<file path="src/rtl/keypad_scan.sv">
// keypad_scan: 4x4 matrix scanner, full-scan debounce, one-cycle key codes.
// Define KEYPAD_AUTOREPEAT_EN to re-emit a held key at a timed rate.
module keypad_scan #(
  parameter int SCAN_DIV       = 1200,
  parameter int DEBOUNCE_SCANS = 50,
  parameter int REPEAT_DELAY   = 1250,
  parameter int REPEAT_RATE    = 250
) (
  input  logic       clk,
  input  logic       rst_n,
  input  logic [3:0] row,
  output logic [3:0] col,
  output logic [3:0] key
);
  localparam int DW = $clog2(SCAN_DIV + 1);
  localparam int CW = $clog2(DEBOUNCE_SCANS + 1);
  localparam logic [3:0] NO_KEY = 4'd13;

  typedef enum logic [1:0] {
    IDLE, DEB_PRESS, HELD, DEB_REL
  } state_t;

  // the synchronizer needs two dwell cycles to settle on a new column
  if (SCAN_DIV < 3 || DEBOUNCE_SCANS < 1 ||
      REPEAT_DELAY < 1 || REPEAT_RATE < 1) begin : g_param_check
    $error("keypad_scan: parameter out of range");
  end

  logic [3:0]    sync1;
  logic [3:0]    row_s;
  logic [DW-1:0] dwell;
  logic [1:0]    col_idx;
  logic [15:0]   snap;
  logic [15:0]   cur;
  logic [15:0]   full;
  logic [15:0]   masked;
  logic          last;
  logic          eval;
  logic [4:0]    ones;
  logic [3:0]    hit;
  logic [3:0]    scan_code;
  logic          single;
  logic          none;

  assign last = (dwell == DW'(SCAN_DIV - 1));
  assign eval = last && (col_idx == 2'd3);
  assign col  = ~(4'b0001 << col_idx);

  always_ff @(posedge clk or negedge rst_n) begin
    if (!rst_n) begin
      sync1   <= '0;
      row_s   <= '0;
      dwell   <= '0;
      col_idx <= '0;
      snap    <= '0;
    end else begin
      sync1 <= row;
      row_s <= sync1;
      if (last) begin
        dwell   <= '0;
        col_idx <= col_idx + 2'd1;
        snap    <= eval ? '0 : full;
      end else begin
        dwell <= dwell + 1'b1;
      end
    end
  end

  always_comb begin
    cur = '0;
    for (int r = 0; r < 4; r++) begin
      cur[{2'(r), col_idx}] = ~row_s[r];
    end
  end

  assign full   = snap | cur;
  // row3/col3 has no legend on the keypad
  assign masked = full & 16'h7fff;

  always_comb begin
    ones = '0;
    hit  = '0;
    for (int i = 0; i < 16; i++) begin
      if (masked[i]) begin
        ones = ones + 5'd1;
        hit  = 4'(i);
      end
    end
  end

  assign single = (ones == 5'd1);
  assign none   = (ones == 5'd0);

  always_comb begin
    unique case (hit)
      4'd0:    scan_code = 4'd1;
      4'd1:    scan_code = 4'd2;
      4'd2:    scan_code = 4'd3;
      4'd3:    scan_code = 4'd10;
      4'd4:    scan_code = 4'd4;
      4'd5:    scan_code = 4'd5;
      4'd6:    scan_code = 4'd6;
      4'd7:    scan_code = 4'd11;
      4'd8:    scan_code = 4'd7;
      4'd9:    scan_code = 4'd8;
      4'd10:   scan_code = 4'd9;
      4'd11:   scan_code = 4'd12;
      4'd12:   scan_code = 4'd15;
      4'd13:   scan_code = 4'd0;
      4'd14:   scan_code = 4'd14;
      default: scan_code = NO_KEY;
    endcase
  end

  state_t        state_q, state_d;
  logic [3:0]    code_q, code_d;
  logic [CW-1:0] cnt_q, cnt_d;
  logic [3:0]    key_q, key_d;
  logic          arm;

`ifdef KEYPAD_AUTOREPEAT_EN
  localparam int RMAX =
    (REPEAT_DELAY > REPEAT_RATE) ? REPEAT_DELAY : REPEAT_RATE;
  localparam int RW = $clog2(RMAX + 1);

  logic          rep_on_q, rep_on_d;
  logic          rep_first_q, rep_first_d;
  logic [RW-1:0] rep_cnt_q, rep_cnt_d;
  logic [RW-1:0] rep_lim;

  assign rep_lim = rep_first_q ? RW'(REPEAT_DELAY) : RW'(REPEAT_RATE);

  always_ff @(posedge clk or negedge rst_n) begin
    if (!rst_n) begin
      rep_on_q    <= 1'b0;
      rep_first_q <= 1'b0;
      rep_cnt_q   <= '0;
    end else begin
      rep_on_q    <= rep_on_d;
      rep_first_q <= rep_first_d;
      rep_cnt_q   <= rep_cnt_d;
    end
  end
`endif

  always_ff @(posedge clk or negedge rst_n) begin
    if (!rst_n) begin
      state_q <= IDLE;
      code_q  <= '0;
      cnt_q   <= '0;
      key_q   <= NO_KEY;
    end else begin
      state_q <= state_d;
      code_q  <= code_d;
      cnt_q   <= cnt_d;
      key_q   <= key_d;
    end
  end

  always_comb begin
    state_d = state_q;
    code_d  = code_q;
    cnt_d   = cnt_q;
    key_d   = NO_KEY;
    arm     = 1'b0;
`ifdef KEYPAD_AUTOREPEAT_EN
    rep_on_d    = rep_on_q;
    rep_first_d = rep_first_q;
    rep_cnt_d   = rep_cnt_q;
`endif
    if (eval) begin
      unique case (state_q)
        IDLE: begin
          if (single) begin
            code_d  = scan_code;
            cnt_d   = CW'(1);
            state_d = DEB_PRESS;
            arm     = (DEBOUNCE_SCANS <= 1);
          end
        end
        DEB_PRESS: begin
          if (single && scan_code == code_q) begin
            cnt_d = cnt_q + 1'b1;
            arm   = (cnt_d == CW'(DEBOUNCE_SCANS));
          end else begin
            state_d = IDLE;
          end
        end
        HELD: begin
          if (none) begin
            cnt_d   = CW'(1);
            state_d = (DEBOUNCE_SCANS <= 1) ? IDLE : DEB_REL;
`ifdef KEYPAD_AUTOREPEAT_EN
            rep_on_d = 1'b0;
          end else if (single && scan_code == code_q && rep_on_q) begin
            rep_cnt_d = rep_cnt_q + 1'b1;
            if (rep_cnt_d == rep_lim) begin
              key_d       = code_q;
              rep_cnt_d   = '0;
              rep_first_d = 1'b0;
            end
          end else begin
            rep_on_d = 1'b0;
`endif
          end
        end
        DEB_REL: begin
          if (none) begin
            cnt_d = cnt_q + 1'b1;
            if (cnt_d == CW'(DEBOUNCE_SCANS)) state_d = IDLE;
          end else begin
            state_d = HELD;
          end
        end
        default: state_d = IDLE;
      endcase
      if (arm) begin
        key_d   = code_d;
        state_d = HELD;
`ifdef KEYPAD_AUTOREPEAT_EN
        rep_on_d    = 1'b1;
        rep_first_d = 1'b1;
        rep_cnt_d   = '0;
`endif
      end
    end
  end

  assign key = key_q;

endmodule

</file>
<file path="config.mk">
export PLATFORM = ihp-sg13g2
export DESIGN_NAME = keypad_scan
export DESIGN_NICKNAME = d
export VERILOG_FILES = /design/src/rtl/keypad_scan.sv
export SDC_FILE = /design/constraint.sdc
export NUM_CORES = 1
export LEC_CHECK = 0
export ABC_CLOCK_PERIOD_IN_PS = 2900
export BUFFER_PORTS_ARGS = -buffer_cell sg13g2_buf_4
export CAP_MARGIN = 20
export CELL_PAD_IN_SITES_DETAIL_PLACEMENT = 1
export CELL_PAD_IN_SITES_GLOBAL_PLACEMENT = 1
export CORE_UTILIZATION = 50
export CTS_CLUSTER_SIZE = 4
export DETAILED_ROUTE_END_ITERATION = 10
export GPL_TIMING_DRIVEN = 0
export PLACE_DENSITY_LB_ADDON = 0.08
export SLEW_MARGIN = 20
export SYNTH_ARGS = -nofsm -noshare
export SYNTH_HDL_FRONTEND = slang
export SYNTH_SLANG_ARGS = --single-unit
</file>
<file path="constraint.sdc">
create_clock -name clk -period 2.9 [get_ports clk]
set_input_delay 0.435 -clock clk [delete_from_list [all_inputs] [get_ports clk]]
set_output_delay 0.435 -clock clk [all_outputs]
set_load 0.02 [all_outputs]
</file>
; Word-level counts from Yosys, hierarchy flattened
; Memory sizes are Yosys's and may differ from the RTL's.
; Cells that the tools add are included.
[totals]
register_bits = 53
latch_bits = 0
ramBits = 0
mem_bits_ro = 64
input_bits = 6
output_inout_bits = 8
elab_cells = 130
mem_count = 1
[op_classes]
addsub = 17
multipliers = 0
div = 0
n_lt_le_gt_ge = 8
eq_ne = 16
n_shift = 1
muxes = 61
n_bitwise = 7
reduce_logical = 10
[mem_list]
columns = memory, words, word_bits, read_ports, rd_clocked_by_memory_dff, wr, line
row1 = (name not given), 16, 4, 1, 0, 0, 95  ; unique case (hit)
[op_table]
columns = op, count
row1 = "5-bit by 1-bit adder with 5-bit output, second input constant", 14
row2 = 5-bit 2-to-1 mux, 14
row3 = 4-bit 2-to-1 mux, 17
row4 = 16-bit bitwise mux, 3
row5 = 6-bit 2-to-1 mux, 4
row6 = 6-bit case mux with 4 select lines, 1
row7 = 16-bit by 4-bit bitwise AND with 16-bit output, 1
row8 = 16-bit 2-to-1 mux, 1
row9 = 16-bit OR, 1
row10 = 2-bit 2-to-1 mux, 6
row11 = "11-bit by 1-bit adder with 11-bit output, second input constant", 1
row12 = "11-bit == test, second input constant", 1
row13 = 11-bit 2-to-1 mux, 1
row14 = "4-bit by 5-bit < comparator with 1-bit output, second input constant", 2
row15 = 5-bit AND reduction, 2
row16 = 1-bit 2-to-1 mux, 9
row17 = "3-bit inequality test, second input constant", 3
row18 = 1-bit demux with 2-bit select, 4
row19 = "4-bit by 1-bit greater-or-equal comparator with 1-bit output, second input constant", 2
row20 = "2-bit inequality test, second input constant", 4
row21 = 2-bit case mux with 4 select lines, 1
row22 = "6-bit by 1-bit adder with 6-bit output, second input constant", 1
row23 = "2-bit == test, second input constant", 3
row24 = "6-bit == test, second input constant", 1
row25 = other kinds (15), 23

; Logic depth before layout (Yosys ltp)
; Gate-level depths: netlist (run 1).
[depth]
depth_word = 45
mapped_depth = 16
mapped_depth_nobuf = 11

; Worst setup path after synthesis (run 1)
; OpenSTA, ideal clock, no wires.
[synth_timing]
kind = register to register
start = reg col_idx[0]
end = reg code_q[2]
setup_time_ns = 0.122
arrival_time_ns = 2.172
t_required_ns = 2.778
setup_slack_ns = 0.605
path_stages_with_launch = 14
n_path_buf = 2
synth_period_minus_slack_ns = 2.295
path_cell_list = dfrbpq_1 buf_16 or3_2 and3_1 o21ai_1 xnor2_1 mux2_2 or3_2 xor2_1 mux2_2 nor4_2 and2_1 buf_8 mux2_1
[synth_via]
elab_chain_cells = 41
word_cells_on_any_way = 74
[synth_lines]
columns = element, line
row1 = "start, declared", 32  ; logic [1:0] col_idx;
row2 = "start signal, assigned", 61  ; col_idx <= col_idx + 2'd1;
row3 = 2-bit by 5-bit < comparator with 1-bit output (implied by the code) / 2-bit by 1-bit greater-or-equal comparator with 1-bit output (equally long branches), 72  ; cur[{2'(r), col_idx}] = ~row_s[r];
row4 = 1-bit logical AND (implied by the code), 72
row5 = 1-bit 2-to-1 mux (implied by the code), 72
row6 = 1-bit demux with 2-bit select, 72
row7 = 16-bit by 4-bit bitwise AND with 16-bit output (no line), --
row8 = 16-bit bitwise mux (3 in series), 72
row9 = 16-bit OR, 76  ; assign full = snap | cur;
row10 = 1-bit 2-to-1 mux, 84  ; if (masked[i]) begin
row11 = [23 not listed], --
row12 = 5-bit 2-to-1 mux, 84
row13 = 5-bit by 1-bit adder with 5-bit output, 85  ; ones = ones + 5'd1;
row14 = 5-bit 2-to-1 mux, 84
row15 = 5-bit by 1-bit adder with 5-bit output, 85
row16 = 5-bit 2-to-1 mux, 84
row17 = 5-bit by 1-bit == test with 1-bit output, 91  ; assign single = (ones == 5'd1);
row18 = 4-bit 2-to-1 mux, 174  ; if (single) begin
row19 = 4-bit 2-to-1 mux, 172  ; unique case (state_q)
row20 = "end signal, assigned", 154  ; code_q <= code_d;
row21 = "end, declared", 116  ; logic [3:0] code_q, code_d;
; Parallel ways exist; a longest one is shown, timed or not.
; A chain may end at the register's enable or synchronous reset.

; Final worst setup path (run 1)
[layout_timing]
start = reg col_idx[1]
end = reg cnt_q[1]
[layout_via]
elab_chain_cells = 42
word_cells_on_any_way = 80
[layout_lines]
columns = element, line
row1 = 2-bit by 5-bit < comparator with 1-bit output (implied by the code) / 2-bit by 1-bit greater-or-equal comparator with 1-bit output (equally long branches), 72
row2 = 1-bit logical AND (implied by the code), 72
row3 = 1-bit 2-to-1 mux (implied by the code), 72
row4 = 1-bit demux with 2-bit select, 72
row5 = 16-bit by 4-bit bitwise AND with 16-bit output (no line), --
row6 = 16-bit bitwise mux (3 in series), 72
row7 = 16-bit OR, 76
row8 = 1-bit 2-to-1 mux, 84
row9 = [24 not listed], --
row10 = 5-bit by 1-bit adder with 5-bit output, 85
row11 = 5-bit 2-to-1 mux, 84
row12 = 5-bit by 1-bit adder with 5-bit output, 85
row13 = 5-bit 2-to-1 mux, 84
row14 = 5-bit by 1-bit == test with 1-bit output, 91
row15 = 1-bit logical AND, 182  ; if (single && scan_code == code_q) begin
row16 = 2-bit inequality test (no line), --
row17 = 5-bit AND reduction (no line) (*), --
row18 = "end signal, assigned", 155  ; cnt_q <= cnt_d;
row19 = "end, declared", 117  ; logic [CW-1:0] cnt_q, cnt_d;
; Every way passes the cells marked *; elsewhere a longest branch is shown, timed or not.

==> flow_metrics.py, run 1 <==
metrics = {
    "power_and_ir_drop": {
        "pwr-share-seq_pct": 71.1,
        "powerDensity_nw_per_um2": 182,
        "vdd_ir_drop_max_mv": 2.56,
        "finalPower_mw": 1.35,
        "p_int_mw": 1.12,
        "comb_power_share_pct": 7.4,
        "power_switching_share_pct": 17.0,
        "p_clk_share_pct": 21.5,
        "power.switching_mw": 0.230,
        "leakagePower_nw": 354,
    },
    "timing": {
        "worst_slew_margin_rel_pct": 88.1,
        "worst_clock_skew_ns": 0.00984,
        "finalHoldViolCount": 0,
        "timing.final.crit_share_pct": 91.5,
        "worst_slew_pin_slew_ns": 0.299,
        "final_period_minus_worst_setup_slack_ns": 2.65,
        "report.final.slew_viol_count": 0,
        "setup_repair_after_global_routing_missed_its_margin": "no",
        "number_of_max_fanout_violations_in_the_final_report": 0,
        "finalSetupViolCount": 0,
        "total_negative_slack_for_setup_checks_ns": 0,
        "final_critical_path_setup_slack_ns": 0.247,
        "timing.hold.ws_ns": 0.192,
        "timing.fmax_ghz": 0.377,
    },
    "logic_synthesis": {
        "post_synth_num_cell_types": 38,
        "ys_warn_count": 1,
        "postSynthRegisterBits": 52,
        "syn_area_per_cell_um2": 15.1,
        "post_synth_inst_count": 453,
        "synthFlopType": "sg13g2_dfrbpq_1",
        "synth_fp_nets": 459,
        "synth_seq_area_share_pct": 37.3,
        "netlist_area_um2": 6830,
    },
    "die": {
        "die-height_um": 152,
        "floorplan_die_area_um2": 23100,
        "effective_utilization_at_floorplan_pct": 51.8,
        "placement_rows": 30,
        "floorplan.tapcells": 0,
        "io_pins": 14,
        "core_area_um2": 13200,
        "die_width_um": 152,
    },
    "cells_and_area": {
        "final_cells": 513,
        "utilization_pct": 56.5,
        "finalNetCount": 517,
        "antenna-diode-count": 0,
        "num-fill-cells": 889,
        "layout-drive-gt1-share_pct": 14.2,
        "final_cell_area_um2": 7440,
        "relative_area_change_from_synthesis_to_final_layout_pct": 9.04,
    },
    "setup_path": {
        "timing.critical_path.max_delay_family": "buffers and inverters",
        "cp_data_required_time_ns": 3.01,
        "timing.critical_path.from_type": "flop",
        "crit_chain": "buf_8 > buf_8 > buf_1 > buf_2 > buf_2 > nor3_1 > a221oi_1 > nand2_2 > buf_1 > mux2_1 > a221oi_1 > xnor2_1 > nand4_1 > buf_2 > and2_1 > buf_1 > o21ai_1 > nand3_1",
        "worstSetupPathType": "reg -> reg",
        "rr_endpoint": "cnt_q[1]$_DFFE_PN0P_",
        "reg2reg_depth": 18,
        "arrival_time_reported_for_the_critical_path_endpoint_ns": 2.76,
        "worst_reg2reg_startpoint": "col_idx[1]$_DFFE_PN0P_",
        "critical_path_buf_inv_count": 8,
        "cp-endpoint": "cnt_q[1]$_DFFE_PN0P_",
        "worst-path-stages": 18,
        "setup_slack_of_the_worst_register_to_register_path_ns": 0.25,
        "timing.critical_path.slowest_cell_delay_ns": 0.24,
        "path_max_fanout": 8,
        "setup.worst_path.start": "col_idx[1]$_DFFE_PN0P_",
        "cp_slowest_cell": "sg13g2_a221oi_1",
        "critical_path.endpoint_type": "flop",
    },
    "clock_tree": {
        "clk-insertion-delay-late_ns": 0.24,
        "cts-root-to-sink-buffers": 2,
        "cts_inserted_buffers": 9,
        "cts_htree_levels": 3,
        "tritoncts": "done",
        "clkTransAtPathRegs_ns": 0.06,
        "hold_bufs_at_cts": 0,
        "cts_root_buf": "sg13g2_buf_4",
        "clock_sinks": 52,
    },
    "placed_design": {
        "pre_cts_ws_ns": 0.0784,
        "placed_cell_area_um2": 7230,
        "gpl.final_weighted_congestion": 0.460,
        "place_hpwl_mm": 11.4,
        "portBuffers": 13,
        "dpl.cell_count": 496,
    },
    "global_route": {
        "grt_util_all_layers_pct": 8.71,
        "use_metal4_pct": 0.196,
        "gr-usage-metal2_pct": 22.1,
        "grt_max_degree": 9,
        "global_route_wire_length_before_repair_mm": 23.2,
        "grt.busiest_layer": "Metal2",
        "grt.overflow.total": 0,
        "grt_pass1_vias": 3509,
        "global_route.usage.metal3_pct": 13.6,
        "antenna_found_initial": 0,
    },
    "outcome": {
        "run_status": "completed",
    },
    "route": {
        "detailed_routing_iteration_count_for_the_pre_antenna_repair_pass": 4,
        "detailroute.wirelength.metal4_um": 478,
        "routed_wire_length_per_instance_um": 28.1,
        "vias": 3342,
        "drt_iter0_drc": 224,
        "number_of_nets_still_failing_antenna_checks_after_routing": 0,
        "metal3_wirelength_mm": 6.46,
        "remaining_drc_errors": 0,
        "drt-total-wl_mm": 14.4,
        "post_drt_via_cell_ratio": 6.51,
        "metal2_length_mm": 7.46,
    },
    "run": {
        "maxCapViolCount": 0,
    },
    "hold_path": {
        "min_path_type": "reg -> reg",
    },
}
==> cell usage in the layout, fill, tap and decap left out, types with 5 or more instances in the layout <==
| cell type | netlist | layout |
|---|---|---|
| sg13g2_a21oi_1 | 24 | 24 |
| sg13g2_a221oi_1 | 14 | 14 |
| sg13g2_and2_1 | 19 | 19 |
| sg13g2_and3_1 | 6 | 6 |
| sg13g2_and4_1 | 8 | 8 |
| sg13g2_buf_1 | 17 | 47 |
| sg13g2_buf_2 | 6 | 10 |
| sg13g2_buf_4 | 3 | 25 |
| sg13g2_buf_8 | 11 | 11 |
| sg13g2_dfrbpq_1 | 52 | 52 |
| sg13g2_inv_1 | 24 | 28 |
| sg13g2_mux2_1 | 10 | 10 |
| sg13g2_mux2_2 | 6 | 6 |
| sg13g2_nand2_1 | 20 | 20 |
| sg13g2_nand2b_1 | 13 | 13 |
| sg13g2_nand3_1 | 22 | 22 |
| sg13g2_nand4_1 | 6 | 6 |
| sg13g2_nor2_1 | 49 | 49 |
| sg13g2_nor2b_1 | 15 | 15 |
| sg13g2_nor3_1 | 19 | 19 |
| sg13g2_nor4_1 | 12 | 10 |
| sg13g2_o21ai_1 | 26 | 26 |
| sg13g2_or2_1 | 9 | 9 |
| sg13g2_or3_1 | 5 | 5 |
| sg13g2_xnor2_1 | 18 | 18 |
| sg13g2_xor2_1 | 6 | 6 |
==> timing repair <==
item / CTS / global route
gates resized for setup: 0 / 4
setup buffers: 0 / 4
setup endpoints to repair: 0 / 16
==> power by group through the flow <==
stage               logic, mW  registers (mW)  clock network (mW)
floorplan              0.0639           0.977                   0
global placement       0.0895           0.976                   0
detailed placement     0.0964           0.977                   0
CTS                    0.0971           0.962               0.302
global route            0.110           0.960               0.331
finish                 0.0996           0.962               0.292
==> flip-flops by register name, summed over array words and instances (netlist names) <==
signal and cells:
dwell 11, sync1 4, code_q 4, state_q 2, key 4, cnt_q 6, row_s 4, snap 15
col_idx 2
==> kinds of logic (layout without fill, tap and decap cells) <==
| logic type | after synthesis | count (layout) | synth area share, % |
|---|---|---|---|
| and+or+nand+nor | 224 | 224 | 31.0 |
| AOI/OAI and AO/OA | 73 | 73 | 11.2 |
| buffers and inverters | 64 | 124 | 11.0 |
| DFF | 52 | 52 | 37.3 |
| xor gates and xnor gates | 24 | 24 | 5.10 |
| muxes | 16 | 16 | 4.41 |
==> routing by layer <==
metal | vias up | share of wire (%)
Metal1 | 1716 | -
Metal2 | 1558 | 52
Metal3 | 68 | 45
Metal4 | 0 | 3.3
Metal5 | - | 0
==> worst min-delay path by stage <==
stage	from	endpoint	cells after the start
after floorplan	sync1[0]$_DFF_PN0_	row_s[0]$_DFF_PN0_	0
after global placement	sync1[2]$_DFF_PN0_	row_s[2]$_DFF_PN0_	0
after detailed placement	sync1[1]$_DFF_PN0_	row_s[1]$_DFF_PN0_	0
after CTS	sync1[3]$_DFF_PN0_	row_s[3]$_DFF_PN0_	0
after global routing	sync1[3]$_DFF_PN0_	row_s[3]$_DFF_PN0_	0
final	sync1[3]$_DFF_PN0_	row_s[3]$_DFF_PN0_	0
==> cells in the mapped netlist, types with 8 or more instances <==
cell,n,area share [%]
sg13g2_dfrbpq_1,52,37
sg13g2_nor2_1,49,5.2
sg13g2_o21ai_1,26,3.5
sg13g2_a21oi_1,24,3.2
sg13g2_inv_1,24,1.9
sg13g2_nand3_1,22,2.9
sg13g2_nand2_1,20,2.1
sg13g2_and2_1,19,2.5
sg13g2_nor3_1,19,2.5
sg13g2_xnor2_1,18,3.8
sg13g2_buf_1,17,1.8
sg13g2_nor2b_1,15,2.0
sg13g2_a221oi_1,14,3.0
sg13g2_nand2b_1,13,1.7
sg13g2_nor4_1,12,1.9
sg13g2_buf_8,11,3.8
sg13g2_mux2_1,10,2.7
sg13g2_or2_1,9,1.2
sg13g2_and4_1,8,1.7
==> final cells by class <==
| class | count | area [µm²] | area share, % |
|---|---|---|---|
| multi-input cells | 337 | 3550 | 47.7 |
| flip-flops and latches | 52 | 2550 | 34.2 |
| plain buffers | 40 | 617 | 8.29 |
| repair buffers | 47 | 443 | 5.95 |
| clock buffers | 9 | 131 | 1.76 |
| inverters | 24 | 131 | 1.76 |
| clock inverters | 4 | 21.8 | 0.293 |
Power figures use the tool's default switching activity.
==> run 2, diff against run 1 <==
ABC_CLOCK_PERIOD_IN_PS = 2500   (was 2900)
clock period = 2.5 ns   (was 2.9 ns; I/O delays follow)
==> run 2 against run 1 <==
Maximum frequency up 8.7%. Non-clock buffer count up 22. Global-route usage about the same. Core utilization up 2.4 points. Register-to-register slack worse by 0.19 ns. Clock skew up 0.0011 ns. Sequential power up 16%. Cell count up 4.3%. Combinational power up 28%. Clock-buffer cell count unchanged. Via count up 3.2%. First-iteration DRC count down 9.4%. Largest power group unchanged.
==> flow_metrics.py, run 2 (synthesis results as in run 1) <==
metrics = {
    "power_and_ir_drop": {
        "vdd_ir_drop_max_mv": 2.98,
        "leakagePower_nw": 336,
        "powerDensity_nw_per_um2": 204,
    },
    "cells_and_area": {
        "antenna-diode-count": 0,
        "utilization_pct": 58.9,
        "num-fill-cells": 884,
        "final_common_cell": "sg13g2_buf_1",
        "mostFrequentLayoutCells": "sg13g2_buf_1 (55), sg13g2_dfrbpq_1 (51), sg13g2_nor2_1 (48)",
        "relative_area_change_from_synthesis_to_final_layout_pct": 13.7,
        "finalNetCount": 539,
        "reg_top3": "snap: 15 flops, dwell: 11 flops, cnt_q: 6 flops",
        "largest_register_ff_count": 15,
        "largest-register": "snap",
        "layout-drive-gt1-share_pct": 17.9,
    },
    "die": {
        "io_pins": 14,
        "placement_rows": 30,
        "die-height_um": 152,
        "core_area_um2": 13200,
        "effective_utilization_at_floorplan_pct": 51.8,
        "floorplan.tapcells": 0,
        "floorplan_die_area_um2": 23100,
        "die_width_um": 152,
    },
    "placed_design": {
        "portBuffers": 13,
        "place_hpwl_mm": 11.4,
        "gpl.final_weighted_congestion": 0.460,
        "pre_cts_ws_ns": -0.322,
    },
    "global_route": {
        "grt_max_degree": 9,
        "grt_util_all_layers_pct": 8.75,
        "grt.overflow.total": 0,
        "grt_pass1_vias": 3524,
        "antenna_found_initial": 0,
        "global_route_wire_length_before_repair_mm": 23.3,
    },
    "route": {
        "detailed_routing_iteration_count_for_the_pre_antenna_repair_pass": 4,
        "drt-total-wl_mm": 15.0,
        "number_of_nets_still_failing_antenna_checks_after_routing": 0,
        "post_drt_via_cell_ratio": 6.44,
        "vias": 3448,
        "remaining_drc_errors": 0,
        "drt_iter0_drc": 203,
        "routed_wire_length_per_instance_um": 28.1,
    },
    "outcome": {
        "run_status": "completed",
    },
    "setup_path": {
        "critical_path.endpoint_type": "flop",
        "timing.critical_path.slowest_cell_delay_ns": 0.24,
        "setup.worst_path.start": "col_idx[1]$_DFFE_PN0P_",
        "timing.critical_path.from_type": "flop",
        "cp_data_required_time_ns": 2.62,
        "crit_chain": "buf_8 > buf_1 > nor2_2 > o21ai_1 > a221oi_1 > and2_1 > buf_8 > and4_2 > or3_2 > xor2_1 > mux2_2 > nor4_2 > buf_2 > mux2_2 > nor2_1",
        "critical_path_buf_inv_count": 4,
        "worst_reg2reg_startpoint": "col_idx[1]$_DFFE_PN0P_",
        "path_max_fanout": 4,
        "worstSetupPathType": "reg -> reg",
        "arrival_time_reported_for_the_critical_path_endpoint_ns": 2.56,
        "cp_slowest_cell": "sg13g2_a221oi_1",
        "timing.critical_path.max_delay_family": "simple AND/OR/NAND/NOR gates",
    },
    "clock_tree": {
        "tritoncts": "done",
        "cts-root-to-sink-buffers": 2,
        "clk-insertion-delay-late_ns": 0.24,
        "clock_sinks": 52,
        "cts_htree_levels": 3,
        "cts_inserted_buffers": 9,
        "hold_bufs_at_cts": 0,
        "clkTransAtPathRegs_ns": 0.06,
        "cts_root_buf": "sg13g2_buf_4",
    },
    "timing": {
        "timing.fmax_ghz": 0.410,
        "final_critical_path_setup_slack_ns": 0.0604,
        "finalHoldViolCount": 0,
        "timing.final.crit_share_pct": 97.6,
        "number_of_max_fanout_violations_in_the_final_report": 0,
        "finalSetupViolCount": 0,
        "timing.hold.ws_ns": 0.193,
        "total_negative_slack_for_setup_checks_ns": 0,
        "worst_clock_skew_ns": 0.0109,
        "final_period_minus_worst_setup_slack_ns": 2.44,
        "worst_slew_pin_slew_ns": 0.278,
        "report.final.slew_viol_count": 0,
        "worst_slew_margin_rel_pct": 88.9,
    },
    "run": {
        "maxCapViolCount": 0,
    },
    "hold_path": {
        "min_path_type": "reg -> reg",
        "min_from": "sync1[3]$_DFF_PN0_",
    },
}
==> run 2: routing by layer <==
metal   vias up  track usage [%]  wire length [µm]
Metal4        0            0.196               484
Metal1     1763                -                 -
Metal3       79             13.6              6630
Metal5        -                0                 0
Metal2     1606             22.3              7930
==> run 2: final timing paths <==
path | to | slack (ns) | cells past startpoint
worst max-delay path | key[0]$_DFF_PN1_ | 0.06 | 15
worst max register to register | key[0]$_DFF_PN1_ | 0.06 | 15
worst min register to register | row_s[3]$_DFF_PN0_ | 0.19 | 0
worst min-delay path | row_s[3]$_DFF_PN0_ | 0.19 | 0
max in group asynchronous | snap[3]$_DFFE_PN0P_ | 1.25 | 5
min in group asynchronous | key[3]$_DFF_PN1_ | 0.51 | 2
==> run 2: repair_timing <==
action	in CTS	in global routing
setup buffers	6	24
pin swaps	8	21
gates resized for setup	6	32
endpoints found under the setup margin	16	16
==> run 2: area by class of cell <==
class / count / area [µm²] / area share [%]
clock inverter: 4 / 21.8 / 0.281
buffer: 36 / 621 / 7.99
inverter: 24 / 131 / 1.68
clock buffer: 9 / 131 / 1.68
multi-input combinational: 337 / 3590 / 46.2
timing repair buffer: 73 / 724 / 9.33
sequential: 52 / 2550 / 32.8
==> run 2: stage by stage <==
| stage | power [mW] | std cells | instance area (µm²) |
|---|---|---|---|
| after global placement | 1.24 | 466 | 7010 |
| after floorplan | 1.21 | 453 | 6830 |
| after CTS | 1.58 | 513 | 7430 |
| after global routing | 1.64 | 535 | 7760 |
| final | 1.58 | 535 | 7760 |
| after detailed placement | 1.24 | 496 | 7230 |
==> run 2: report_power, final <==
group          internal [mW]  switching, mW
clock network          0.138          0.199
registers               1.11        0.00213
logic                 0.0574         0.0699
total                   1.31          0.271
==> run 2: worst reg2reg max path, stage by stage, from the launching register on <==
cell,delay [ns]
sg13g2_dfrbpq_1,0.19
sg13g2_buf_8,0.08
sg13g2_buf_1,0.12
sg13g2_nor2_2,0.12
sg13g2_o21ai_1,0.11
sg13g2_a221oi_1,0.24
sg13g2_and2_1,0.16
sg13g2_buf_8,0.08
sg13g2_and4_2,0.19
sg13g2_or3_2,0.12
sg13g2_xor2_1,0.15
sg13g2_mux2_2,0.24
sg13g2_nor4_2,0.14
sg13g2_buf_2,0.14
sg13g2_mux2_2,0.19
sg13g2_nor2_1,0.06
==> run 3, diff against run 2 <==
REMOVE_ABC_BUFFERS = 1   (was default)
==> run 3 against run 2 <==
Cell count is 7.7% lower. Non-clock buffer count is 41 lower. Core utilization is 5.5 points lower. Largest cell class unchanged. Clock skew is 0.00094 ns higher. Global-route usage is 0.45 points lower. Maximum frequency is 3.3% higher. Critical path depth stayed put. Combinational power is 11% lower. Worst hold slack better by 0.0061 ns. Setup slack better by 0.078 ns. Clock power is 1% lower.
==> flow_metrics.py, run 3 (synthesis results as in run 1) <==
metrics = {
    "clock_tree": {
        "tritoncts": "done",
        "clkTransAtPathRegs_ns": 0.05,
        "cts_inserted_buffers": 9,
        "cts-root-to-sink-buffers": 2,
        "cts_htree_levels": 3,
        "cts_root_buf": "sg13g2_buf_4",
        "hold_bufs_at_cts": 0,
        "clock_sinks": 52,
        "clk-insertion-delay-late_ns": 0.25,
    },
    "power_and_ir_drop": {
        "powerDensity_nw_per_um2": 222,
        "leakagePower_nw": 363,
        "vdd_ir_drop_max_mv": 2.13,
    },
    "route": {
        "detailed_routing_iteration_count_for_the_pre_antenna_repair_pass": 4,
        "post_drt_via_cell_ratio": 6.67,
        "drt-total-wl_mm": 13.9,
        "drt_iter0_drc": 216,
        "vias": 3295,
        "routed_wire_length_per_instance_um": 28.2,
        "remaining_drc_errors": 0,
        "number_of_nets_still_failing_antenna_checks_after_routing": 0,
    },
    "setup_path": {
        "crit_chain": "buf_4 > buf_4 > nor2_2 > o21ai_1 > a221oi_1 > and2_2 > buf_1 > nor3_2 > or3_2 > xor2_1 > mux2_2 > nor4_2 > buf_2 > mux2_2 > nor2_1",
        "setup.worst_path.start": "col_idx[1]$_DFFE_PN0P_",
        "rr_endpoint": "key[0]$_DFF_PN1_",
        "arrival_time_reported_for_the_critical_path_endpoint_ns": 2.48,
        "critical_path.endpoint_type": "flop",
        "cp_slowest_cell": "sg13g2_a221oi_1",
        "worstSetupPathType": "reg -> reg",
        "setup_slack_of_the_worst_register_to_register_path_ns": 0.14,
        "timing.critical_path.from_type": "flop",
        "path_max_fanout": 8,
        "cp-endpoint": "key[0]$_DFF_PN1_",
        "timing.critical_path.slowest_cell_delay_ns": 0.24,
        "worst_reg2reg_startpoint": "col_idx[1]$_DFFE_PN0P_",
        "cp_data_required_time_ns": 2.62,
        "reg2reg_depth": 15,
    },
    "die": {
        "die-height_um": 152,
        "effective_utilization_at_floorplan_pct": 51.8,
        "die_width_um": 152,
        "floorplan_die_area_um2": 23100,
        "placement_rows": 30,
        "io_pins": 14,
        "core_area_um2": 13200,
        "floorplan.tapcells": 0,
    },
    "timing": {
        "worst_clock_skew_ns": 0.0119,
        "timing.fmax_ghz": 0.423,
        "worst_slew_margin_rel_pct": 87.1,
        "worst_slew_pin_slew_ns": 0.324,
        "finalSetupViolCount": 0,
        "final_critical_path_setup_slack_ns": 0.138,
        "timing.final.crit_share_pct": 94.5,
        "timing.hold.ws_ns": 0.199,
        "report.final.slew_viol_count": 0,
        "number_of_max_fanout_violations_in_the_final_report": 0,
        "total_negative_slack_for_setup_checks_ns": 0,
        "final_period_minus_worst_setup_slack_ns": 2.36,
        "finalHoldViolCount": 0,
    },
    "cells_and_area": {
        "utilization_pct": 53.5,
        "largest-register": "snap",
        "mostFrequentLayoutCells": "sg13g2_dfrbpq_1 (50), sg13g2_nor2_1 (49), sg13g2_buf_1 (40)",
        "reg_top3": "snap: 15 flops, dwell: 11 flops, cnt_q: 6 flops",
        "relative_area_change_from_synthesis_to_final_layout_pct": 3.16,
        "regArea_um2": 2550,
        "layout-drive-gt1-share_pct": 13.4,
        "multi_input_comb_area_um2": 3550,
        "finalNetCount": 498,
        "largest_register_ff_count": 15,
        "final_common_cell": "sg13g2_dfrbpq_1",
        "antenna-diode-count": 0,
        "final_cell_area_um2": 7040,
        "num-fill-cells": 931,
    },
    "global_route": {
        "global_route_wire_length_before_repair_mm": 22.4,
        "grt_util_all_layers_pct": 8.30,
        "grt.overflow.total": 0,
        "grt_max_degree": 9,
        "antenna_found_initial": 0,
        "grt_pass1_vias": 3416,
    },
    "run": {
        "maxCapViolCount": 0,
    },
    "placed_design": {
        "pre_cts_ws_ns": -0.451,
        "placed_cell_area_um2": 6670,
        "place_hpwl_mm": 10.3,
        "portBuffers": 13,
        "gpl.final_weighted_congestion": 0.459,
    },
    "hold_path": {
        "min_path_type": "reg -> reg",
    },
    "outcome": {
        "run_status": "completed",
    },
}
-- run 3: changes by cell type in the layout (fill, tap and decap cells not counted), sizes merged --
| cell | change |
|---|---|
| buf | -41 |
-- run 3: repair_timing --
item                                    in CTS  in global routing
setup buffers                                5                 15
endpoints found under the setup margin      16                 16
pin swaps                                    5                 11
resized for setup                            8                 13
-- run 3: area by class of cell --
| type | instances | area share (%) |
|---|---|---|
| Sequential cell | 52 | 36.2 |
| Inverter | 24 | 1.86 |
| Timing Repair Buffer | 68 | 9.28 |
| Multi-Input combinational cell | 337 | 50.5 |
| Clock buffer | 9 | 1.86 |
| Clock inverter | 4 | 0.309 |
-- run 3: stage by stage --
step           instances  total power [mW]
4_1_cts              479              1.57
2_1_floorplan        413              1.20
6_report             494              1.56
3_5_place_dp         463              1.24
5_1_grt              494              1.61
3_3_place_gp         426              1.23
-- run 3: worst max-delay path, delay by kind of cell, from the launching register on --
kind | cells | cell delay (ns)
AOI/OAI and AO/OA | 2 | 0.34
and+or+nand+nor | 6 | 0.71
buffers and inverters | 4 | 0.42
muxes | 2 | 0.42
xor gates and xnor gates | 1 | 0.12
DFF | 1 | 0.21
-- run 3: routing by layer --
layer   track usage (%)  vias to the layer above  wire [µm]
Metal1                -                     1677          -
Metal4                0                        0        240
Metal5                0                        -          0
Metal2             21.5                     1579       7420
Metal3             12.8                       39       6280
-- run 3: how the worst min path moves through the flow --
stage | startpoint | end | slack (ns) | depth (start not counted)
floorplan | sync1[0]$_DFF_PN0_ | row_s[0]$_DFF_PN0_ | 0.18 | 0
global placement | sync1[2]$_DFF_PN0_ | row_s[2]$_DFF_PN0_ | 0.19 | 0
detailed placement | sync1[3]$_DFF_PN0_ | row_s[3]$_DFF_PN0_ | 0.19 | 0
CTS | row[2] | sync1[2]$_DFF_PN0_ | 0.20 | 1
global route | row[2] | sync1[2]$_DFF_PN0_ | 0.18 | 1
finish | sync1[1]$_DFF_PN0_ | row_s[1]$_DFF_PN0_ | 0.20 | 0
-- run 3: report_power, final --
part           switching (mW)  internal, mW
logic                  0.0646        0.0485
registers             0.00275          1.11
clock network           0.196         0.138
